Note: the PDK is modified. The flow below ran on ASAP7 with modified .lib files, in which the cells' delays, pin capacitances and power were randomly rescaled. The results are therefore not those of the original ASAP7. The other PDK files (.lef, .gds, wire RC) are unchanged.

--- config.mk ---
export PLATFORM = asap7
export DESIGN_NAME = agc_gain_sequencer_flat
export DESIGN_NICKNAME = d
export VERILOG_FILES = /design/src/rtl/agc_gain_sequencer_if.sv /design/src/rtl/agc_gain_sequencer.sv /design/src/flat_wrapper.sv
export SDC_FILE = /design/constraint.sdc
export NUM_CORES = 1
export LEC_CHECK = 0
export BC_NLDM_LIB_FILES = /design/modified/asap7sc7p5t_AO_RVT_FF_nldm_211120.lib /design/modified/asap7sc7p5t_INVBUF_RVT_FF_nldm_220122.lib /design/modified/asap7sc7p5t_OA_RVT_FF_nldm_211120.lib /design/modified/asap7sc7p5t_SIMPLE_RVT_FF_nldm_211120.lib /design/modified/asap7sc7p5t_SEQ_RVT_FF_nldm_220123.lib
export BUFFER_PORTS_ARGS = -buffer_cell BUFx2_ASAP7_75t_R
export CAP_MARGIN = 20
export CORE_AREA = 2.5 2.5 14.3 14.5
export CORNER = BC
export CTS_CLUSTER_SIZE = 28
export DETAILED_ROUTE_END_ITERATION = 7
export DIE_AREA = 0 0 16.8 17
export GPL_ROUTABILITY_DRIVEN = 0
export PLACE_DENSITY = 0.85
export SKIP_CTS_REPAIR_TIMING = 1
export SYNTH_ARGS = -nofsm -noshare
export SYNTH_HDL_FRONTEND = slang
export SYNTH_SLANG_ARGS = --single-unit
--- constraint.sdc ---
# times in ps, capacitances in fF
create_clock -name clk -period 310 [get_ports clk]
set_input_delay 46.5 -clock clk [delete_from_list [all_inputs] [get_ports clk]]
set_output_delay 46.5 -clock clk [all_outputs]
set_load 1 [all_outputs]
--- src/rtl/agc_gain_sequencer_if.sv ---
// agc_gain_sequencer_if: valid/ready handshake that carries the frame peak into the
// AGC gain sequencer. The peak tracker drives the master side.
interface agc_gain_sequencer_if;
   logic [15:0] peak;
   logic        peak_valid;
   logic        peak_ready;

   modport master (output peak, output peak_valid, input peak_ready);
   modport slave  (input peak, input peak_valid, output peak_ready);
endinterface

--- src/rtl/agc_gain_sequencer.sv ---
// agc_gain_sequencer: frames input samples, divides TARGET by the frame peak serially,
// and drives the UQ5.11 gain word. Define AGC_SLEW_EN to slew-limit the gain by STEP.
module agc_gain_sequencer #(
   parameter int          FRAME_LEN = 1024,
   parameter logic [15:0] TARGET    = 16'hF0A4,
   parameter logic [15:0] GAIN_MAX  = 16'hA000,
   parameter logic [15:0] STEP      = 16'h0040
) (
   input  logic                 clk,
   input  logic                 reset,
   input  logic                 enable,
   input  logic                 sample_en,
   output logic                 frame_start,
   agc_gain_sequencer_if.slave  pk,
   output logic [15:0]          gain,
   output logic                 gain_update,
   output logic                 busy
);

   localparam int            CW    = $clog2(FRAME_LEN);
   localparam logic [CW-1:0] LAST  = CW'(FRAME_LEN - 32'd1);
   localparam logic [15:0]   UNITY = 16'h0800;

   if (FRAME_LEN < 32'd2 || FRAME_LEN > 32'd65536 ||
       (FRAME_LEN & (FRAME_LEN - 32'd1)) != 32'd0 || STEP == 16'h0000) begin : g_param_check
      $error("agc_gain_sequencer: FRAME_LEN must be a power of two in 2..65536 and STEP nonzero");
   end

   typedef enum logic [1:0] {
      S_IDLE  = 2'd0,
      S_DIV   = 2'd1,
      S_CLAMP = 2'd2
   } state_t;

   state_t        r_state;
   logic [CW-1:0] r_cnt;
   logic          r_frame_start;
   logic [4:0]    r_bit_cnt;
   logic [15:0]   r_quot;
   logic [15:0]   r_rem;
   logic [15:0]   r_div;
   logic [15:0]   r_target;
   logic [15:0]   r_gain;
   logic          r_gain_update;
   logic          r_busy;
   logic          r_peak_ready;

   logic [16:0]   w_rem_sh;
   logic          w_ge;
   logic [15:0]   w_diff;
   logic [15:0]   w_g;
   logic [15:0]   w_clamp;
   logic          w_accept;
   logic [15:0]   w_gain_next;

   // r_quot starts as the dividend and shifts left as quotient bits enter at the bottom.
   assign w_rem_sh = {r_rem, r_quot[15]};
   assign w_ge     = (w_rem_sh >= {1'b0, r_div});
   assign w_diff   = w_rem_sh[15:0] - r_div;
   assign w_g      = (r_quot[15:5] != 11'd0) ? 16'hFFFF : {r_quot[4:0], 11'd0};
   assign w_clamp  = (w_g > GAIN_MAX) ? GAIN_MAX : w_g;
   assign w_accept = pk.peak_valid & r_peak_ready;

   // Sample counter and frame-boundary pulse.
   always_ff @(posedge clk or posedge reset) begin
      if (reset) begin
         r_cnt         <= {CW{1'b0}};
         r_frame_start <= 1'b0;
      end else begin
         r_frame_start <= 1'b0;
         if (sample_en && enable) begin
            if (r_cnt == LAST) begin
               r_cnt         <= {CW{1'b0}};
               r_frame_start <= 1'b1;
            end else begin
               r_cnt <= r_cnt + CW'(1);
            end
         end
      end
   end

   // Peak handshake, restoring divider and target register.
   always_ff @(posedge clk or posedge reset) begin
      if (reset) begin
         r_state      <= S_IDLE;
         r_bit_cnt    <= 5'd0;
         r_quot       <= 16'h0000;
         r_rem        <= 16'h0000;
         r_div        <= 16'h0000;
         r_target     <= UNITY;
         r_busy       <= 1'b0;
         r_peak_ready <= 1'b1;
      end else begin
         case (r_state)
            S_IDLE: begin
               if (w_accept) begin
                  r_div        <= pk.peak;
                  r_quot       <= TARGET;
                  r_rem        <= 16'h0000;
                  r_bit_cnt    <= 5'd0;
                  r_state      <= S_DIV;
                  r_busy       <= 1'b1;
                  r_peak_ready <= 1'b0;
               end
            end
            S_DIV: begin
               // After the 16th bit one more cycle settles the divide-by-zero result.
               if (r_bit_cnt == 5'd16) begin
                  if (r_div == 16'h0000) begin
                     r_quot <= 16'hFFFF;
                  end
                  r_state <= S_CLAMP;
               end else begin
                  r_rem     <= w_ge ? w_diff : w_rem_sh[15:0];
                  r_quot    <= {r_quot[14:0], w_ge};
                  r_bit_cnt <= r_bit_cnt + 5'd1;
               end
            end
            S_CLAMP: begin
               r_target     <= w_clamp;
               r_state      <= S_IDLE;
               r_busy       <= 1'b0;
               r_peak_ready <= 1'b1;
            end
            default: begin
               r_state      <= S_IDLE;
               r_busy       <= 1'b0;
               r_peak_ready <= 1'b1;
            end
         endcase
      end
   end

`ifdef AGC_SLEW_EN
   // Step the gain toward the current target once per sample, never overshooting.
   always_comb begin
      w_gain_next = r_gain;
      if (sample_en) begin
         if (r_target > r_gain) begin
            w_gain_next = ((r_target - r_gain) > STEP) ? (r_gain + STEP) : r_target;
         end else if (r_target < r_gain) begin
            w_gain_next = ((r_gain - r_target) > STEP) ? (r_gain - STEP) : r_target;
         end else begin
            w_gain_next = r_gain;
         end
      end else begin
         w_gain_next = r_gain;
      end
   end
`else
   // Without slew limiting the gain is a copy of the target, loaded on the same edge.
   always_comb begin
      w_gain_next = r_gain;
      if (r_state == S_CLAMP) begin
         w_gain_next = w_clamp;
      end else begin
         w_gain_next = r_target;
      end
   end
`endif

   // Gain register and its change strobe.
   always_ff @(posedge clk or posedge reset) begin
      if (reset) begin
         r_gain        <= UNITY;
         r_gain_update <= 1'b0;
      end else begin
         r_gain        <= w_gain_next;
         r_gain_update <= (w_gain_next != r_gain);
      end
   end

   assign frame_start   = r_frame_start;
   assign pk.peak_ready = r_peak_ready;
   assign gain          = r_gain;
   assign gain_update   = r_gain_update;
   assign busy          = r_busy;

endmodule

--- src/flat_wrapper.sv ---
// flat-port wrapper written by rule: the top's interface ports become plain ports
module agc_gain_sequencer_flat 
#(
   parameter int          FRAME_LEN = 1024,
   parameter logic [15:0] TARGET    = 16'hF0A4,
   parameter logic [15:0] GAIN_MAX  = 16'hA000,
   parameter logic [15:0] STEP      = 16'h0040
)
  (clk, reset, enable, sample_en, frame_start, gain, gain_update, busy, pk_peak, pk_peak_valid, pk_peak_ready);
  agc_gain_sequencer_if pk_i ();
  input  logic clk;
  input  logic reset;
  input  logic enable;
  input  logic sample_en;
  output logic frame_start;
  output logic [15:0] gain;
  output logic gain_update;
  output logic busy;
  input wire logic [$bits(pk_i.peak)-1:0] pk_peak;
  input wire logic [$bits(pk_i.peak_valid)-1:0] pk_peak_valid;
  output wire logic [$bits(pk_i.peak_ready)-1:0] pk_peak_ready;
  assign pk_i.peak = pk_peak;
  assign pk_i.peak_valid = pk_peak_valid;
  assign pk_peak_ready = pk_i.peak_ready;
  agc_gain_sequencer #(.FRAME_LEN(FRAME_LEN), .TARGET(TARGET), .GAIN_MAX(GAIN_MAX), .STEP(STEP)) u_core (.clk(clk), .reset(reset), .enable(enable), .sample_en(sample_en), .frame_start(frame_start), .pk(pk_i), .gain(gain), .gain_update(gain_update), .busy(busy));
endmodule
--- asap7_excerpts/config.mk ---
# Excerpt of asap7/config.mk
# A value set with ?= is a default, which the design's own settings replace.
export DONT_USE_CELLS          = *x1p*_ASAP7* *xp*_ASAP7*
export DONT_USE_CELLS          += SDF* ICG*
export PLACE_DENSITY ?= 0.60
export MIN_ROUTING_LAYER       ?= M2
export MIN_CLK_ROUTING_LAYER   ?= M4
export MAX_ROUTING_LAYER       ?= M7
--- asap7_excerpts/tech.lef ---
# Excerpt of asap7/lef/asap7_tech_1x_201209.lef
LAYER M2
  TYPE ROUTING ;
  DIRECTION HORIZONTAL ;
  WIDTH 0.018 ;
  PITCH 0.045 0.036 ;
END M2
LAYER M3
  TYPE ROUTING ;
  DIRECTION VERTICAL ;
  PITCH 0.036 ;
  WIDTH 0.018 ;
END M3
LAYER M4
  TYPE ROUTING ;
  DIRECTION HORIZONTAL ;
  PITCH 0.048 ;
  WIDTH 0.024 ;
END M4
LAYER M5
  TYPE ROUTING ;
  DIRECTION VERTICAL ;
  PITCH 0.048 ;
  WIDTH 0.024 ;
END M5
LAYER M6
  TYPE ROUTING ;
  DIRECTION HORIZONTAL ;
  PITCH 0.064 ;
  WIDTH 0.032 ;
END M6
LAYER M7
  TYPE ROUTING ;
  DIRECTION VERTICAL ;
  PITCH 0.064 ;
  WIDTH 0.032 ;
  TYPE ROUTING ;
  DIRECTION VERTICAL ;
END M7
# Excerpt of asap7/lef/asap7sc7p5t_28_R_1x_220121a.lef
SITE asap7sc7p5t
  CLASS CORE ;
  SIZE 0.054 BY 0.270 ;
END asap7sc7p5t
--- asap7_excerpts/setRC.tcl ---
# Excerpt of asap7/setRC.tcl
# Resistance in kohm and capacitance in fF, per um of wire. Final timing uses extracted values instead.
set_layer_rc -layer M2 -resistance 4.62311E-02 -capacitance 1.84542E-01
set_layer_rc -layer M3 -resistance 3.63251E-02 -capacitance 1.53955E-01
set_layer_rc -layer M4 -resistance 2.03083E-02 -capacitance 1.89434E-01
set_layer_rc -layer M5 -resistance 1.93005E-02 -capacitance 1.71593E-01
set_layer_rc -layer M6 -resistance 1.18619E-02 -capacitance 1.76146E-01
set_layer_rc -layer M7 -resistance 1.25311E-02 -capacitance 1.47030E-01
set_wire_rc -signal -resistance 3.23151E-02 -capacitance 1.73323E-01
set_wire_rc -clock -resistance 5.13971E-02 -capacitance 1.44549E-01
--- asap7_excerpts/modified/cells.lib ---
/* modified .lib: these are not the original PDK's values */
/* Excerpt of the modified library that the flow read. Cells: for some kinds of gate, the type with
   the most instances after synthesis of run 1. It also covers part of the worst setup path after
   layout of run 1. Some of that path's arcs have their delay table, with only the index points near
   the path's slews and loads. Of an arc's conditions, only those that set its delay on the path are
   kept. Further tables are examples, with their first few index points only. Units and nominal
   conditions, the same in each file, are given once. Everything else is left out. */
/* /design/modified/asap7sc7p5t_AO_RVT_FF_nldm_211120.lib (modified) */
library (asap7sc7p5t_AO_RVT_FF_nldm_211120) {
  delay_model : table_lookup;
  capacitive_load_unit (1,ff);
  leakage_power_unit : "1pW";
  time_unit : "1ps";
  voltage_unit : "1V";
  nom_voltage : 0.77;
  lu_table_template (delay_template_7x7_x1) {
    variable_1 : input_net_transition;
    variable_2 : total_output_net_capacitance;
  }
  cell (AO21x1_ASAP7_75t_R) {
    area : 0.08748;
    leakage_power () {
      value : 65.6121;
    }
    pin (Y) {
      direction : output;
      function : "(A1 * A2) + (B)";
    }
    pin (A1) {
      direction : input;
      capacitance : 0.651008;
      rise_capacitance : 0.651008;
      fall_capacitance : 0.642177;
    }
    pin (A2) {
      direction : input;
      capacitance : 0.665882;
      rise_capacitance : 0.665882;
      fall_capacitance : 0.665701;
    }
    pin (B) {
      direction : input;
      capacitance : 0.666186;
      rise_capacitance : 0.658159;
      fall_capacitance : 0.666186;
    }
  }
  cell (AO31x2_ASAP7_75t_R) {
    area : 0.23328;
    pin (Y) {
      direction : output;
      function : "(A1 * A2 * A3) + (B)";
      timing () {
        related_pin : "A3";
        timing_sense : positive_unate;
        timing_type : combinational;
        cell_rise (delay_template_7x7_x1) {
          index_1 ("5, 10, 20, 40");
          index_2 ("1.44, 2.88");
          values ( \
            "18.5953, 21.5847", \
            "19.4372, 22.42", \
            "20.842, 23.8382", \
            "22.9469, 25.9937" \
          );
        }
      }
    }
    pin (A1) {
      direction : input;
      capacitance : 1.29844;
      rise_capacitance : 1.28125;
      fall_capacitance : 1.29844;
    }
    pin (A2) {
      direction : input;
      capacitance : 1.21555;
      rise_capacitance : 1.21555;
      fall_capacitance : 1.21383;
    }
    pin (A3) {
      direction : input;
      capacitance : 1.20498;
      rise_capacitance : 1.20498;
      fall_capacitance : 1.20333;
    }
    pin (B) {
      direction : input;
      capacitance : 1.04577;
      rise_capacitance : 1.04577;
      fall_capacitance : 1.04505;
    }
  }
}
/* /design/modified/asap7sc7p5t_INVBUF_RVT_FF_nldm_220122.lib (modified) */
library (asap7sc7p5t_INVBUF_RVT_FF_nldm_211120) {
  lu_table_template (delay_template_7x7_x1) {
    variable_1 : input_net_transition;
    variable_2 : total_output_net_capacitance;
  }
  cell (BUFx2_ASAP7_75t_R) {
    area : 0.0729;
    leakage_power () {
      value : 60.0152;
    }
    pin (Y) {
      direction : output;
      function : "A";
    }
    pin (A) {
      direction : input;
      capacitance : 0.571272;
      rise_capacitance : 0.571272;
      fall_capacitance : 0.570939;
    }
  }
  cell (BUFx6f_ASAP7_75t_R) {
    area : 0.1458;
    pin (Y) {
      direction : output;
      function : "A";
      timing () {
        related_pin : "A";
        timing_sense : positive_unate;
        timing_type : combinational;
        cell_fall (delay_template_7x7_x1) {
          index_1 ("20, 40");
          index_2 ("5.76, 11.52");
          values ( \
            "16.9996, 19.5473", \
            "21.2346, 23.9004" \
          );
        }
      }
    }
    pin (A) {
      direction : input;
      capacitance : 1.31983;
      rise_capacitance : 1.31983;
      fall_capacitance : 1.31632;
    }
  }
  cell (INVx1_ASAP7_75t_R) {
    area : 0.04374;
    leakage_power () {
      value : 25.4406;
    }
    pin (Y) {
      direction : output;
      function : "!A";
      timing () {
        related_pin : "A";
        timing_sense : negative_unate;
        timing_type : combinational;
        cell_fall (delay_template_7x7_x1) {
          index_1 ("10, 20, 40");
          index_2 ("1.44, 2.88, 5.76, 11.52");
          values ( \
            "7.93671, 11.3697, 17.9746, 31.2557", \
            "10.1602, 14.3589, 21.2492, 34.4354", \
            "13.0167, 18.6943, 27.2499, 40.9069" \
          );
        }
      }
    }
    pin (A) {
      direction : input;
      capacitance : 0.875156;
      rise_capacitance : 0.875108;
      fall_capacitance : 0.875156;
    }
  }
}
/* /design/modified/asap7sc7p5t_OA_RVT_FF_nldm_211120.lib (modified) */
library (asap7sc7p5t_OA_RVT_FF_nldm_211120) {
  lu_table_template (delay_template_7x7_x1) {
    variable_1 : input_net_transition;
    variable_2 : total_output_net_capacitance;
  }
  power_lut_template (power_template_7x7_x1) {
    variable_1 : input_transition_time;
    variable_2 : total_output_net_capacitance;
  }
  cell (OA21x2_ASAP7_75t_R) {
    area : 0.10206;
    leakage_power () {
      value : 66.3001;
    }
    pin (Y) {
      direction : output;
      function : "(A1 * B) + (A2 * B)";
      internal_power () {
        related_pin : "B";
        when : "(!A1 * A2)";
        rise_power (power_template_7x7_x1) {
          index_1 ("5, 10, 20");
          index_2 ("1.44, 2.88");
          values ( \
            "0.280797, 0.293792", \
            "0.273167, 0.285299", \
            "0.267016, 0.275698" \
          );
        }
      }
    }
    pin (A1) {
      direction : input;
      capacitance : 0.816231;
      rise_capacitance : 0.805358;
      fall_capacitance : 0.816231;
    }
    pin (A2) {
      direction : input;
      capacitance : 0.856007;
      rise_capacitance : 0.856007;
      fall_capacitance : 0.855916;
    }
    pin (B) {
      direction : input;
      capacitance : 0.839944;
      rise_capacitance : 0.839944;
      fall_capacitance : 0.830613;
    }
  }
  cell (OAI21x1_ASAP7_75t_R) {
    area : 0.11664;
    pin (Y) {
      direction : output;
      function : "(!A1 * !A2) + (!B)";
      timing () {
        related_pin : "B";
        timing_sense : negative_unate;
        timing_type : combinational;
        when : "(!A1 * A2)";
        cell_rise (delay_template_7x7_x1) {
          index_1 ("5, 10, 20");
          index_2 ("1.44, 2.88");
          values ( \
            "4.82341, 6.58854", \
            "6.15742, 8.04051", \
            "8.07981, 10.5401" \
          );
        }
      }
    }
    pin (A1) {
      direction : input;
      capacitance : 1.63576;
      rise_capacitance : 1.63576;
      fall_capacitance : 1.61689;
    }
    pin (A2) {
      direction : input;
      capacitance : 1.42417;
      rise_capacitance : 1.42245;
      fall_capacitance : 1.42417;
    }
    pin (B) {
      direction : input;
      capacitance : 1.82013;
      rise_capacitance : 1.81932;
      fall_capacitance : 1.82013;
    }
  }
}
/* /design/modified/asap7sc7p5t_SIMPLE_RVT_FF_nldm_211120.lib (modified) */
library (asap7sc7p5t_SIMPLE_RVT_FF_nldm_250407) {
  lu_table_template (delay_template_7x7) {
    variable_1 : input_net_transition;
    variable_2 : total_output_net_capacitance;
  }
  power_lut_template (power_template_7x7) {
    variable_1 : input_transition_time;
    variable_2 : total_output_net_capacitance;
  }
  cell (AND2x2_ASAP7_75t_R) {
    area : 0.08748;
    cell_leakage_power : 38.3836;
    leakage_power () {
      value : 38.3836;
    }
    pin (Y) {
      direction : output;
      function : "(A * B)";
    }
    pin (A) {
      direction : input;
      capacitance : 0.62208;
      rise_capacitance : 0.62208;
      fall_capacitance : 0.60966;
    }
    pin (B) {
      direction : input;
      capacitance : 0.634712;
      rise_capacitance : 0.633753;
      fall_capacitance : 0.634712;
    }
  }
  cell (AND5x2_ASAP7_75t_R) {
    area : 0.2916;
    pin (Y) {
      direction : output;
      function : "(A * B * C * D * E)";
      timing () {
        related_pin : "A";
        timing_sense : positive_unate;
        timing_type : combinational;
        cell_rise (delay_template_7x7) {
          index_1 ("5, 10, 20");
          index_2 ("5.76, 11.52");
          values ( \
            "40.6641, 53.3642", \
            "42.3165, 55.0406", \
            "45.8079, 58.4965" \
          );
        }
      }
    }
    pin (A) {
      direction : input;
      capacitance : 1.19529;
      rise_capacitance : 1.19161;
      fall_capacitance : 1.19529;
    }
    pin (B) {
      direction : input;
      capacitance : 1.14246;
      rise_capacitance : 1.14246;
      fall_capacitance : 1.10835;
    }
    pin (C) {
      direction : input;
      capacitance : 1.17743;
      rise_capacitance : 1.17743;
      fall_capacitance : 1.14302;
    }
    pin (D) {
      direction : input;
      capacitance : 1.1408;
      rise_capacitance : 1.1408;
      fall_capacitance : 1.10248;
    }
    pin (E) {
      direction : input;
      capacitance : 1.12791;
      rise_capacitance : 1.12791;
      fall_capacitance : 1.08954;
    }
  }
  cell (FAx1_ASAP7_75t_R) {
    area : 0.20412;
    pin (CON) {
      direction : output;
      function : "(!A * !B) + (!A * !CI) + (!B * !CI)";
      timing () {
        related_pin : "CI";
        timing_sense : negative_unate;
        timing_type : combinational;
        when : "(A * !B)";
        cell_fall (delay_template_7x7) {
          index_1 ("20, 40");
          index_2 ("1.44, 2.88");
          values ( \
            "19.8013, 26.2147", \
            "25.0629, 32.6012" \
          );
        }
      }
    }
    pin (SN) {
      direction : output;
      function : "(A * B * !CI) + (A * !B * CI) + (!A * B * CI) + (!A * !B * !CI)";
    }
    pin (A) {
      direction : input;
      capacitance : 1.94112;
      rise_capacitance : 1.94112;
      fall_capacitance : 1.93933;
    }
    pin (B) {
      direction : input;
      capacitance : 2.12988;
      rise_capacitance : 2.12677;
      fall_capacitance : 2.12988;
    }
    pin (CI) {
      direction : input;
      capacitance : 1.56873;
      rise_capacitance : 1.56659;
      fall_capacitance : 1.56873;
    }
  }
  cell (MAJx2_ASAP7_75t_R) {
    area : 0.13122;
    cell_leakage_power : 111.202;
    leakage_power () {
      value : 111.202;
    }
    pin (Y) {
      direction : output;
      function : "(A * B) + (A * C) + (B * C)";
    }
    pin (A) {
      direction : input;
      capacitance : 0.627085;
      rise_capacitance : 0.627085;
      fall_capacitance : 0.626794;
    }
    pin (B) {
      direction : input;
      capacitance : 1.18816;
      rise_capacitance : 1.17767;
      fall_capacitance : 1.18816;
    }
    pin (C) {
      direction : input;
      capacitance : 1.02321;
      rise_capacitance : 1.02078;
      fall_capacitance : 1.02321;
    }
  }
  cell (NAND2x1_ASAP7_75t_R) {
    area : 0.08748;
    cell_leakage_power : 41.623;
    leakage_power () {
      value : 41.623;
    }
    pin (Y) {
      direction : output;
      function : "(!A) + (!B)";
      timing () {
        related_pin : "B";
        timing_sense : negative_unate;
        timing_type : combinational;
        cell_rise (delay_template_7x7) {
          index_1 ("5, 10, 20, 40");
          index_2 ("1.44, 2.88, 5.76");
          values ( \
            "10.307, 15.2237, 24.7536", \
            "12.2963, 17.2238, 26.8206", \
            "15.9216, 21.4084, 31.0228", \
            "21.0676, 28.2706, 39.5393" \
          );
        }
      }
    }
    pin (A) {
      direction : input;
      capacitance : 1.01424;
      rise_capacitance : 1.01424;
      fall_capacitance : 0.982591;
    }
    pin (B) {
      direction : input;
      capacitance : 1.01572;
      rise_capacitance : 1.0142;
      fall_capacitance : 1.01572;
    }
  }
  cell (NOR2x1_ASAP7_75t_R) {
    area : 0.08748;
    cell_leakage_power : 35.3221;
    leakage_power () {
      value : 35.3221;
    }
    pin (Y) {
      direction : output;
      function : "(!A * !B)";
    }
    pin (A) {
      direction : input;
      capacitance : 1.18749;
      rise_capacitance : 1.1475;
      fall_capacitance : 1.18749;
    }
    pin (B) {
      direction : input;
      capacitance : 1.20357;
      rise_capacitance : 1.20357;
      fall_capacitance : 1.20143;
    }
  }
  cell (NOR2x2_ASAP7_75t_R) {
    area : 0.1458;
    pin (Y) {
      direction : output;
      function : "(!A * !B)";
      timing () {
        related_pin : "B";
        timing_sense : negative_unate;
        timing_type : combinational;
        cell_fall (delay_template_7x7) {
          index_1 ("20, 40");
          index_2 ("5.76, 11.52");
          values ( \
            "14.1721, 20.4111", \
            "18.1196, 25.8512" \
          );
        }
      }
    }
    pin (A) {
      direction : input;
      capacitance : 2.29806;
      rise_capacitance : 2.22227;
      fall_capacitance : 2.29806;
    }
    pin (B) {
      direction : input;
      capacitance : 2.42697;
      rise_capacitance : 2.42697;
      fall_capacitance : 2.42237;
    }
  }
  cell (OR3x1_ASAP7_75t_R) {
    area : 0.08748;
    cell_leakage_power : 51.6928;
    leakage_power () {
      value : 51.6928;
    }
    pin (Y) {
      direction : output;
      function : "(A) + (B) + (C)";
      timing () {
        related_pin : "B";
        timing_sense : positive_unate;
        timing_type : combinational;
        cell_fall (delay_template_7x7) {
          index_1 ("10, 20");
          index_2 ("0.72, 1.44");
          values ( \
            "16.4226, 18.4944", \
            "18.2046, 20.2747" \
          );
        }
      }
    }
    pin (A) {
      direction : input;
      capacitance : 0.758286;
      rise_capacitance : 0.758286;
      fall_capacitance : 0.756862;
    }
    pin (B) {
      direction : input;
      capacitance : 0.711297;
      rise_capacitance : 0.697694;
      fall_capacitance : 0.711297;
    }
    pin (C) {
      direction : input;
      capacitance : 0.749671;
      rise_capacitance : 0.734469;
      fall_capacitance : 0.749671;
    }
  }
  cell (TIEHIx1_ASAP7_75t_R) {
    area : 0.04374;
    cell_leakage_power : 0.691877;
    leakage_power () {
      value : 0.691877;
    }
    pin (H) {
      direction : output;
      function : "1";
    }
  }
  cell (XNOR2x2_ASAP7_75t_R) {
    area : 0.16038;
    cell_leakage_power : 94.1626;
    leakage_power () {
      value : 94.1626;
    }
    pin (Y) {
      direction : output;
      function : "(A * B) + (!A * !B)";
      timing () {
        related_pin : "A";
        timing_sense : non_unate;
        timing_type : combinational;
        cell_rise (delay_template_7x7) {
          index_1 ("5, 10");
          index_2 ("1.44, 2.88");
          values ( \
            "29.2368, 32.4338", \
            "30.8659, 34.0705" \
          );
        }
      }
      internal_power () {
        related_pin : "B";
        rise_power (power_template_7x7) {
          index_1 ("5, 10, 20");
          index_2 ("1.44, 2.88, 5.76");
          values ( \
            "2.38314, 2.42075, 2.45267", \
            "2.36038, 2.39574, 2.42961", \
            "2.34658, 2.38264, 2.41683" \
          );
        }
      }
    }
    pin (A) {
      direction : input;
      capacitance : 1.39609;
      rise_capacitance : 1.38782;
      fall_capacitance : 1.39609;
    }
    pin (B) {
      direction : input;
      capacitance : 1.3085;
      rise_capacitance : 1.3085;
      fall_capacitance : 1.1845;
    }
  }
}
/* /design/modified/asap7sc7p5t_SEQ_RVT_FF_nldm_220123.lib (modified) */
library (asap7sc7p5t_SEQ_RVT_FF_nldm_220123) {
  lu_table_template (delay_template_7x7) {
    variable_1 : input_net_transition;
    variable_2 : total_output_net_capacitance;
  }
  power_lut_template (passive_power_template_7x1) {
    variable_1 : input_transition_time;
  }
  cell (DFFASRHQNx1_ASAP7_75t_R) {
    area : 0.37908;
    leakage_power () {
      value : 123.936;
    }
    pin (QN) {
      direction : output;
      function : "IQN";
      timing () {
        related_pin : "CLK";
        timing_sense : non_unate;
        timing_type : rising_edge;
        cell_rise (delay_template_7x7) {
          index_1 ("10, 20, 40");
          index_2 ("1.44, 2.88");
          values ( \
            "49.5612, 56.4434", \
            "52.7569, 59.6385", \
            "57.3904, 64.2739" \
          );
        }
      }
    }
    pin (CLK) {
      direction : input;
      capacitance : 0.623908;
      rise_capacitance : 0.623908;
      fall_capacitance : 0.623668;
      internal_power () {
        when : "(!D * !RESETN * !SETN * !QN)";
        rise_power (passive_power_template_7x1) {
          index_1 ("5, 10");
          values ( \
            "0.45492, 0.448338" \
          );
        }
      }
    }
    pin (D) {
      direction : input;
      capacitance : 0.773052;
      rise_capacitance : 0.773052;
      fall_capacitance : 0.769434;
    }
    pin (RESETN) {
      direction : input;
      capacitance : 0.995607;
      rise_capacitance : 0.995607;
      fall_capacitance : 0.992376;
    }
    pin (SETN) {
      direction : input;
      capacitance : 1.44393;
      rise_capacitance : 1.44102;
      fall_capacitance : 1.44393;
    }
    ff (IQN,IQNN) {
      clear : "!SETN";
      clocked_on : "CLK";
      next_state : "!D";
      preset : "!RESETN";
    }
  }
}
(results with the modified .lib)
After elaboration in Yosys (flattened, before gate mapping)
Index checks and enable logic that the tools add are counted.
{"block": "totals", "in_bits": 21, "output_inout_bits": 20, "register_bits": 85, "wordCells": 61}
{"block": "classes", "order_cmp": 2, "n_bitwise": 2, "eq_ne": 9, "reduce_logical": 10, "mux": 24, "addsub": 3}
{"cell": "16-bit two-way mux", "n": 9}
{"cell": "16-bit one-hot mux with 2 select lines", "n": 2}
{"cell": "17-bit by 16-bit >= comparator with 1-bit output", "n": 1}
{"cell": "16-bit > comparator (second input constant)", "n": 1}
{"cell": "16-bit zero test", "n": 1}
{"cell": "16-bit != test", "n": 1}
{"cell": "16-bit subtractor", "n": 1}
{"cell": "11-bit nonzero test", "n": 1}
{"cell": "10-bit by 1-bit adder with 10-bit output (second input constant)", "n": 1}
{"cell": "10-bit == test (second input constant)", "n": 1}
{"cell": "10-bit two-way mux", "n": 1}
{"cell": "5-bit two-way mux", "n": 2}
{"cell": "5-bit one-hot mux with 2 select lines", "n": 1}
{"cell": "2-bit AND reduction", "n": 3}
{"cell": "3-bit AND reduction", "n": 2}
{"cell": "5-bit by 1-bit adder with 5-bit output (second input constant)", "n": 1}
{"cell": "5-bit == test (second input constant)", "n": 1}
{"cell": "1-bit two-way mux", "n": 4}
{"cell": "2-bit two-way mux", "n": 2}
{"cell": "2-bit by 1-bit != test with 1-bit output (second input constant)", "n": 2}
{"cell": "1-bit one-hot mux with 2 select lines", "n": 2}
{"cell": "2-bit one-hot mux with 2 select lines", "n": 1}
{"cell": "3-bit != test (second input constant)", "n": 1}
{"cell": "2-bit by 1-bit == test with 1-bit output (second input constant)", "n": 1}
{"cell": "7 further kinds", "n": 7}

Logic depth before layout (Yosys ltp)
Gate-level depths: netlist of run 1.
{"block": "logic_depth", "word_depth": 6, "ltp_mapped": 13, "depth_no_buf": 13}

Worst setup path before layout of run 1
OpenSTA, ideal clock, no wires.
{"block": "synth_timing", "path_kind": "flip-flop to flip-flop", "start": "register u_core.r_div[0]", "end": "register u_core.r_rem[11]", "setup_time_ps": 17.9, "period_less_slack_ps": 362.4, "slack_ps": -52.4, "path_stages_with_launch": 14, "path_buffers": 1, "required_ps": 292.1, "arrival_ps": 344.5, "path_cell_list": "DFFASRHQNx1 > INVx1 > NAND2x1 > FAx1 > FAx1 > INVx1 > OAI21x1 > AO21x1 > AO31x2 > AND5x2 > NOR2x2 > BUFx4f > OAI21x1 > AO32x1"}
{"block": "synth_via", "elab_chain_cells": 4, "elab_cells_between_ends": 5, "classes_between": "add/sub (1); order compare (1); mux (3)"}
{"element": "start: declaration", "line_no": "agc_gain_sequencer.sv:41", "source": "logic [15:0] r_div;"}
{"element": "start signal: assignment", "line_no": "agc_gain_sequencer.sv:97", "source": "r_div <= pk.peak;"}
{"element": "16-bit subtractor or 17-bit by 16-bit >= comparator with 1-bit output (tied branches)", "line_no": "agc_gain_sequencer.sv:59, agc_gain_sequencer.sv:58"}
{"element": "16-bit two-way mux *", "line_no": "agc_gain_sequencer.sv:114", "source": "r_rem <= w_ge ? w_diff : w_rem_sh[15:0];"}
{"element": "16-bit two-way mux *", "line_no": "agc_gain_sequencer.sv:108", "source": "if (r_bit_cnt == 5'd16) begin"}
{"element": "16-bit one-hot mux with 2 select lines *", "line_no": "agc_gain_sequencer.sv:94", "source": "case (r_state)"}
{"element": "end signal: assignment", "line_no": "agc_gain_sequencer.sv:114"}
{"element": "end: declaration", "line_no": "agc_gain_sequencer.sv:40", "source": "logic [15:0] r_rem;"}
Mark *: on every way between the ends. The rest lies on a longest branch, timed or not. The select of a mux whose other input is x is not followed.
A chain may end at the register's enable or synchronous reset.

Worst setup path after layout of run 1
{"block": "layout_timing", "start": "register u_core.r_div[0]", "end": "register u_core.r_rem[5]"}
The elaborated chain is that of the path after synthesis.

The excerpt's cells in the synthesized netlist of run 1
{"cell": "DFFASRHQNx1", "n": 85, "area_um2": 32.222}
{"cell": "INVx1", "n": 56, "area_um2": 2.449}
{"cell": "OA21x2", "n": 34, "area_um2": 3.470}
{"cell": "OR3x1", "n": 32, "area_um2": 2.799}
{"cell": "AND2x2", "n": 31, "area_um2": 2.712}
{"cell": "XNOR2x2", "n": 28, "area_um2": 4.491}
{"cell": "AO21x1", "n": 28, "area_um2": 2.449}
{"cell": "OAI21x1", "n": 27, "area_um2": 3.149}
{"cell": "BUFx2", "n": 27, "area_um2": 1.968}
{"cell": "NAND2x1", "n": 25, "area_um2": 2.187}
{"cell": "NOR2x1", "n": 10, "area_um2": 0.875}
{"cell": "MAJx2", "n": 7, "area_um2": 0.919}
{"cell": "FAx1", "n": 3, "area_um2": 0.612}
{"cell": "AND5x2", "n": 1, "area_um2": 0.292}
{"cell": "AO31x2", "n": 1, "area_um2": 0.233}
{"cell": "BUFx6f", "n": 1, "area_um2": 0.146}
{"cell": "NOR2x2", "n": 1, "area_um2": 0.146}
{"cell": "TIEHIx1", "n": 1, "area_um2": 0.044}
{"cell": "other types (26)", "n": 117, "area_um2": 13.676}
{"cell": "all cells", "n": 515, "area_um2": 74.839}

Worst setup path after layout of run 1, arc by arc
With extracted wires. A load is pins plus wire; the timer also models wire resistance, so a delay can differ from the table's value at that load.
{"block": "layout_path_start", "path_kind": "flip-flop to flip-flop", "launch_clock_arrival_ps": 47.6}
{"cell": "DFFASRHQNx1", "pins": "CLK to QN", "edges": "rise to rise", "wire_delay_in_ps": 0.0, "input_slew_ps": 22.9, "fanout": 2, "load_fF": 1.61, "cell_delay_ps": 54.2}
{"cell": "INVx1", "pins": "A to Y", "edges": "rise to fall", "wire_delay_in_ps": 0.1, "input_slew_ps": 22.9, "fanout": 2, "load_fF": 1.79, "cell_delay_ps": 11.6}
{"cell": "NAND2x1", "pins": "B to Y", "edges": "fall to rise", "wire_delay_in_ps": 0.1, "input_slew_ps": 14.6, "fanout": 1, "load_fF": 1.63, "cell_delay_ps": 14.6}
{"cell": "FAx1", "pins": "CI to CON", "edges": "rise to fall", "wire_delay_in_ps": 0.1, "input_slew_ps": 22.6, "fanout": 1, "load_fF": 1.78, "cell_delay_ps": 22.0}
{"cell": "FAx1", "pins": "CI to CON", "edges": "fall to rise", "wire_delay_in_ps": 0.1, "input_slew_ps": 30.9, "fanout": 1, "load_fF": 0.90, "cell_delay_ps": 23.4}
{"cell": "INVx1", "pins": "A to Y", "edges": "rise to fall", "wire_delay_in_ps": 0.0, "input_slew_ps": 33.3, "fanout": 2, "load_fF": 2.93, "cell_delay_ps": 17.3}
{"cell": "BUFx3", "pins": "A to Y", "edges": "fall to fall", "wire_delay_in_ps": 0.2, "input_slew_ps": 22.1, "fanout": 1, "load_fF": 2.00, "cell_delay_ps": 16.8}
{"cell": "OAI21x1", "pins": "B to Y", "edges": "fall to rise", "wire_delay_in_ps": 0.2, "input_slew_ps": 6.9, "fanout": 2, "load_fF": 1.53, "cell_delay_ps": 5.4}
{"cell": "AO21x2", "pins": "A1 to Y", "edges": "rise to rise", "wire_delay_in_ps": 0.1, "input_slew_ps": 14.7, "fanout": 4, "load_fF": 3.45, "cell_delay_ps": 23.4}
{"cell": "AO31x2", "pins": "A3 to Y", "edges": "rise to rise", "wire_delay_in_ps": 0.3, "input_slew_ps": 17.3, "fanout": 2, "load_fF": 2.16, "cell_delay_ps": 21.9}
{"cell": "AND5x2", "pins": "A to Y", "edges": "rise to rise", "wire_delay_in_ps": 0.3, "input_slew_ps": 14.0, "fanout": 4, "load_fF": 5.96, "cell_delay_ps": 43.8}
{"cell": "NOR2x2", "pins": "B to Y", "edges": "rise to fall", "wire_delay_in_ps": 0.7, "input_slew_ps": 36.6, "fanout": 4, "load_fF": 6.29, "cell_delay_ps": 17.9}
{"cell": "BUFx6f", "pins": "A to Y", "edges": "fall to fall", "wire_delay_in_ps": 0.3, "input_slew_ps": 22.5, "fanout": 6, "load_fF": 7.79, "cell_delay_ps": 17.2}
{"cell": "OR3x1", "pins": "B to Y", "edges": "fall to fall", "wire_delay_in_ps": 2.3, "input_slew_ps": 13.1, "fanout": 1, "load_fF": 0.74, "cell_delay_ps": 17.0}
{"cell": "AO32x1", "pins": "A3 to Y", "edges": "fall to fall", "wire_delay_in_ps": 0.1, "input_slew_ps": 6.9, "fanout": 1, "load_fF": 1.02, "cell_delay_ps": 27.2}
{"block": "layout_path_end", "arrival_ps": 386.6, "required_ps": 352.3, "slack_ps": -34.3}

(results with the modified .lib)
==> results of run 1 <==
-- cell families (layout without fill, tap and decap cells) --
family | after synthesis | in the layout
simple gates | 158 | 158
compound gates | 131 | 131
buf+inv | 93 | 177
flops | 85 | 85
xor+xnor | 37 | 37
fa+ha+maj | 10 | 10
other cells | 1 | 85
-- synthesized netlist by cell type, drive strengths merged, types with 11 or more instances --
| cell type | n |
|---|---|
| BUF | 36 |
| AO21 | 29 |
| OR3 | 32 |
| DFFASRHQN | 85 |
| NOR2 | 11 |
| AND3 | 16 |
| AND4 | 12 |
| AND2 | 33 |
| OR2 | 19 |
| XNOR2 | 30 |
| OA21 | 34 |
| AO32 | 12 |
| INV | 57 |
| OAI21 | 27 |
| NAND2 | 25 |
-- sequential cells by signal, indices dropped and copies added, names as in the netlist --
register	flops
u_core.r_div	16
u_core.r_quot	16
u_core.r_rem	16
u_core.r_target	16
u_core.r_cnt	10
u_core.r_bit_cnt	5
u_core.r_state	2
u_core.busy	1
u_core.frame_start	1
u_core.gain_update	1
u_core.pk.peak_ready	1
-- worst max-delay path, delay by kind of cell (launching register included) --
family | cells | cell delay [ps]
buffers and inverters | 4 | 63
AO/OA/AOI/OAI | 4 | 78
flip-flops | 1 | 54
AND/OR/NAND/NOR | 4 | 93
adder cells (fa/ha/maj) | 2 | 45
-- metrics by stage --
stage               utilization  instance area [um2]  worst slack (ps)  setup TNS (ps)  power (W)
finish                    0.654                 89.0             -34.3            -501    0.00377
detailed placement        0.636                 86.5             -28.4            -315    0.00339
global placement          0.636                 86.5             -24.2            -271    0.00336
CTS                       0.649                 88.3             -32.4            -402    0.00369
floorplan                     -                 78.6             -49.8            -512    0.00306
global route              0.654                 89.0             -43.9            -644    0.00385
-- final timing paths --
path / start / endpoint
setup / recovery: u_core.r_div[0] / u_core.r_rem[5]
hold / removal: pk_peak[1] / u_core.r_div[1]
setup reg to reg: u_core.r_div[0] / u_core.r_rem[5]
hold reg to reg: u_core.r_quot[6] / u_core.r_quot[7]
max in group asynchronous: reset / u_core.r_quot[12]
min in group asynchronous: reset / u_core.r_target[12]
-- where the power goes --
group,switching (W),internal (W)
registers,0.000175,0.000821
clock network,0.000193,0.000119
logic,0.000954,0.00151
total,0.00132,0.00245
-- routing by layer --
metal  vias to the layer above  track usage  wire length [um]
M7                           -            0                 0
M6                           0            0                 0
M5                           0       0.0110                19
M4                          33       0.0168               166
M3                         400        0.131               773
M2                        2972        0.142               532
M1                        1980            -                 -
-- layout make-up --
type                            count  area, um2  area share
Tap cell                           86       2.51      0.0282
Tie cell                           85       3.72      0.0418
Clock inverter                      7      0.875     0.00983
Inverter                           57       2.52      0.0284
Clock buffer                        9      0.919      0.0103
Timing Repair Buffer              104       9.04       0.102
Multi-Input combinational cell    336       37.1       0.418
Sequential cell                    85       32.2       0.362
==> summary.md, run 1 <==
| Metric | Value |
|---|---|
| Hold Path Depth | 2 |
| Top-area cell type share of the netlist area | 0.431 |
| Finished Layout Cells | 769 |
| Worst Path Required | 352 ps |
| Number of max-cap violations | 0 |
| GRT Overall Usage | 0.0624 |
| Average cell area after synthesis | 0.145 um2 |
| Final Hold Vio Count | 0 |
| Layout Area Growth over Synthesis | 18.9% |
| Yosys warns | 1 |
| First-pass GRT wire length | 2.39 mm |
| H-Tree Depth | 3 |
| Layout Nets | 702 |
| Min Clock Period, post-route | 344 ps |
| Drt wl/cell | 1.94 um |
| Detail Placement HPWL | 1.12 mm |
| FP Rows | 43 |
| Crit end category | register |
| ANT cells | 0 |
| Simple-Gate Fraction of Synth Area | 0.197 |
| Fmax | 2.90 GHz |
| Die W | 16.8 um |
| Slowest cell delay on critical path | 54 ps |
| DRC viols | 0 |
| Asr flop ratio synth | 1.00 |
| TritonCTS Sinks | 85 |
| Gr ovfl total | 0 |
| Max-slew headroom | 0.550 |
| Cell chain of the critical path | INVx1 > NAND2x1 > FAx1 > FAx1 > INVx1 > BUFx3 > OAI21x1 > AO21x2 > AO31x2 > AND5x2 > NOR2x2 > BUFx6f > OR3x1 > AO32x1 |
| Setup WS post-layout | -34.3 ps |
| DRT iter0 DRCs | 114 |
| RSZ-0062 raised after global routing | yes |
| Post-synthesis cell count | 515 |
| Violated checks | negative setup slack |
| Die H | 17 um |
| Setup Crit Path Kind | register to register |
| Via count | 5,385 |
| Pleak | 30.8 nW |
| Core area | 136 um2 |
| Worst hold path type | input pin to register |
| Tcrit/Tclk final | 1.11 |
| Layout cell share with drive strength beyond 1 | 0.394 |
| Mapped Area | 74.8 um2 |
| Critical path startpoint category | register |
| Clock tree buffer depth | 2 |
| Max VDD drop | 11.7 mV |
| Vias in the first global route | 4,904 |
| Die footprint | 286 um2 |
| Ports | 41 |
| Layout fillers | 663 |
| Skew final | 3.90 ps |
| Top_reg_cell synth | DFFASRHQNx1 |
| Synth cell types | 44 |
| Synth Register Bits | 85 |
| Vias per inst | 7.00 |
| Final ANT Viol Nets | 0 |
| Adder-cell share of the synthesized area | 0.0205 |
| Measured slew at the worst slew-check pin | 144 ps |
| DR pass1 iterations | 4 |
| Clk slew on worst S/H paths | 23 ps |
| CTS tree | done |
| R2R cell count | 14 |
| Final count of pins violating max slew | 0 |
| Synth area leaders | DFFASRHQNx1 43%, XNOR2x2 6.0%, OA21x2 4.6%, OAI21x1 4.2%, OR3x1 3.7% |
| Input/output buffers | 40 |
| Run status | finished, violations left |
| Final hold slack | 5.21 ps |
| Compound-Gate Fraction of Synth Area | 0.199 |
| Reg2Reg Setup Slack | -34 ps |
| Power Dens Cells | 42,400 mW/mm2 |
| Worst-skew pair later-pin latency | 48 ps |
| Post-synthesis xor/xnor area fraction | 0.0797 |
| CP Max Fanout | 6 |
| Largest net degree at the start of global routing | 35 |
| CTS buffer count | 9 |
| WL final | 1.49 mm |
| WP data arrival | 387 ps |
| Setup Viol. Count Final | 17 |
| Synth area leader | DFFASRHQNx1 |
| Largest family of logic cells by synthesized area | compound AO/OA/AOI/OAI gates |
| Starting Density | 0.550 |
| Seq/Total Area, Yosys | 0.431 |
| Clk root buf | BUFx4 |
| Slowest stage cell, crit path | DFFASRHQNx1 |
| Commonest cells after routing, fill and taps aside | 85 x DFFASRHQNx1, 85 x TIEHIx1, 55 x INVx1, 55 x BUFx3, 40 x BUFx2 |
| Cells after DPL | 748 |
Power figures use the tool's default switching activity.
==> run 2: changes to the inputs <==
--- a/config.mk
+++ b/config.mk
@@ -8,13 +8,13 @@
 export BC_NLDM_LIB_FILES = /design/modified/asap7sc7p5t_AO_RVT_FF_nldm_211120.lib /design/modified/asap7sc7p5t_INVBUF_RVT_FF_nldm_220122.lib /design/modified/asap7sc7p5t_OA_RVT_FF_nldm_211120.lib /design/modified/asap7sc7p5t_SIMPLE_RVT_FF_nldm_211120.lib /design/modified/asap7sc7p5t_SEQ_RVT_FF_nldm_220123.lib
 export BUFFER_PORTS_ARGS = -buffer_cell BUFx2_ASAP7_75t_R
 export CAP_MARGIN = 20
-export CORE_AREA = 2.5 2.5 14.3 14.5
+export CORE_AREA = 2.5 2.5 15.5 15.7
 export CORNER = BC
 export CTS_CLUSTER_SIZE = 28
 export DETAILED_ROUTE_END_ITERATION = 7
-export DIE_AREA = 0 0 16.8 17
+export DIE_AREA = 0 0 18 18.2
 export GPL_ROUTABILITY_DRIVEN = 0
-export PLACE_DENSITY = 0.85
+export PLACE_DENSITY = 0.73
 export SKIP_CTS_REPAIR_TIMING = 1
 export SYNTH_ARGS = -nofsm -noshare
 export SYNTH_HDL_FRONTEND = slang
(results with the modified .lib)
==> summary.md, run 2 (same netlist as run 1, synthesis figures left out) <==
| Metric | Value |
|---|---|
| Commonest cells after routing, fill and taps aside | 85 x DFFASRHQNx1, 85 x TIEHIx1, 57 x BUFx3 |
| DRC viols | 0 (unchanged) |
| Worst-skew pair later-pin latency | 48 ps (about the same) |
| Clk root buf | BUFx4 |
| Critical path startpoint category | register |
| Combinational share of power | 0.645 (-0.008) |
| Die footprint | 328 um2 (+15%) |
| Setup Viol. Count Final | 17 (unchanged) |
| Clock power frac | 0.087 (+0.004) |
| GRT Overall Usage | 0.0539 (-0.00850) |
| CP Max Fanout | 9 (+3) |
| Largest net degree at the start of global routing | 33 (-5.7%) |
| Final count of pins violating max slew | 0 (unchanged) |
| Most Crowded Layer GR | M2 |
| DRT iter0 DRCs | 108 (-5.3%) |
| Finished Layout Cells | 778 (+1.2%) |
| CTS buffer count | 9 (unchanged) |
| Core area | 168 um2 (+23%) |
| Worst Path Required | 351 ps (about the same) |
| RSZ-0062 raised after global routing | yes |
| Power Dens Cells | 41,900 mW/mm2 (-1.3%) |
| Setup WS post-layout | -34.2 ps (+0.0478 ps) |
| M2 GRT Util | 0.123 (-0.0194) |
| Layout cell share with drive strength beyond 1 | 0.393 (-0.000889) |
| Seq. cell area | 32.2 um2 (unchanged) |
| Pint | 0.00243 W (-0.70%) |
| CTS tree | done |
| DR pass1 iterations | 4 (unchanged) |
| Run status | finished, violations left |
| Layout fillers | 862 (+30%) |
| Detail Placement HPWL | 1.12 mm (+0.40%) |
| Cells after DPL | 759 (+1.5%) |
| Switching power total | 0.00129 W (-2.7%) |
| Min Clock Period, post-route | 344 ps (-0.0478 ps) |
| Layout Area Growth over Synthesis | 18.7% |
| Final hold slack | 6.30 ps (+1.09 ps) |
| Final Hold Vio Count | 0 (unchanged) |
| Ports | 41 (unchanged) |
| Clock tree buffer depth | 2 (unchanged) |
| Vias per inst | 6.62 (-5.4%) |
| Worst hold path type | input pin to register |
| Fmax | 2.90 GHz (about the same) |
| Grt M4 use | 0.0147 (-0.00205) |
| Pleak | 30.7 nW (-0.53%) |
| Violated checks | negative setup slack |
| Clk slew on worst S/H paths | 21 ps (-2 ps) |
| WP data arrival | 386 ps (about the same) |
| Gr ovfl total | 0 (unchanged) |
| Vias in the first global route | 4,712 (-3.9%) |
| Sequential share of power | 0.268 (+0.004) |
| Crit end category | register |
| TritonCTS Sinks | 85 (unchanged) |
| Layout Nets | 701 (-0.14%) |
| Tcrit/Tclk final | 1.11 (about the same) |
| Die W | 18 um (+7.1%) |
| Max VDD drop | 8.94 mV (-23%) |
| Drt wl/cell | 1.87 um (-3.7%) |
| Number of max-cap violations | 0 (unchanged) |
| Starting Density | 0.446 (-0.105) |
| M3 GRT Util | 0.107 (-0.0243) |
| ANT cells | 0 (unchanged) |
| FP Rows | 48 (+12%) |
| Final ANT Viol Nets | 0 (unchanged) |
| Input/output buffers | 40 (unchanged) |
| Via count | 5,154 (-4.3%) |
| Switching share of power | 0.346 (-0.00451) |
| Area of the multi-input gates | 37.1 um2 (unchanged) |
| Skew final | 4.05 ps (+0.150 ps) |
| Max-slew headroom | 0.558 (+0.00779) |
| WL final | 1.45 mm (-2.5%) |
| Die H | 18.2 um (+7.1%) |
| H-Tree Depth | 3 (unchanged) |
| Setup Crit Path Kind | register to register |
| Measured slew at the worst slew-check pin | 142 ps (-2.49 ps) |
| First-pass GRT wire length | 2.32 mm (-2.9%) |
[run 2: changes by cell type in the layout (fill, tap and decap cells not counted), sizes merged]
cell | before | now
BUF | 113 | 114
CKINVDC | 1 | 0
INV | 63 | 62
[run 2: final timing paths]
kind | end | start | cells after the start | slack (ps)
min in group asynchronous | u_core.r_cnt[3] | reset | 2 | 14
hold / removal | u_core.r_div[1] | pk_peak[1] | 2 | 6
hold reg to reg | u_core.frame_start | u_core.r_cnt[9] | 1 | 49
setup reg to reg | u_core.r_rem[6] | u_core.r_div[0] | 14 | -34
setup / recovery | u_core.r_rem[6] | u_core.r_div[0] | 14 | -34
max in group asynchronous | u_core.r_rem[10] | reset | 3 | 211
[run 2: final cells by class]
cell class,count,area share
Multi-Input combinational cell,336,0.418
Sequential cell,85,0.363
Timing Repair Buffer,103,0.0985
Tie cell,85,0.0419
Tap cell,96,0.0315
Inverter,57,0.0284
Clock buffer,11,0.0131
Clock inverter,5,0.00574
[run 2: through the flow]
| stage | power, W | cell area [um2] | worst slack (ps) | util | setup TNS, ps |
|---|---|---|---|---|---|
| after floorplan | 0.00306 | 78.6 | -49.8 | - | -512 |
| after global placement | 0.00335 | 86.8 | -31.4 | 0.516 | -194 |
| after detailed placement | 0.00337 | 86.8 | -34.6 | 0.516 | -214 |
| after CTS | 0.00369 | 88.4 | -37.8 | 0.526 | -290 |
| after global routing | 0.00381 | 88.8 | -43.0 | 0.529 | -646 |
| final | 0.00372 | 88.8 | -34.2 | 0.529 | -509 |
[run 2: routing by layer]
metal | wire (um) | share of wire
M2 | 573 | 0.39
M3 | 722 | 0.50
M4 | 116 | 0.080
M5 | 41 | 0.028
M6 | 0 | 0
M7 | 0 | 0
[run 2: critical path: stages, from the launching register on]
cell,delay (ps)
DFFASRHQNx1,54
INVx1,12
NAND2x1,16
FAx1,21
FAx1,24
INVx1,17
BUFx3,17
OAI21x1,5
AO21x2,24
AO31x2,22
AND5x2,42
NOR2x2,17
BUFx6f,18
OR3x1,18
AO32x1,27
[run 2: power by group through the flow]
| stage | sequential [W] | combinational (W) | clock (W) |
|---|---|---|---|
| after floorplan | 0.000978 | 0.00208 | 0 |
| after global placement | 0.00101 | 0.00234 | 0 |
| after detailed placement | 0.00101 | 0.00235 | 0 |
| after CTS | 0.000998 | 0.00236 | 0.000328 |
| after global routing | 0.00101 | 0.00247 | 0.000340 |
| final | 0.000996 | 0.00240 | 0.000324 |
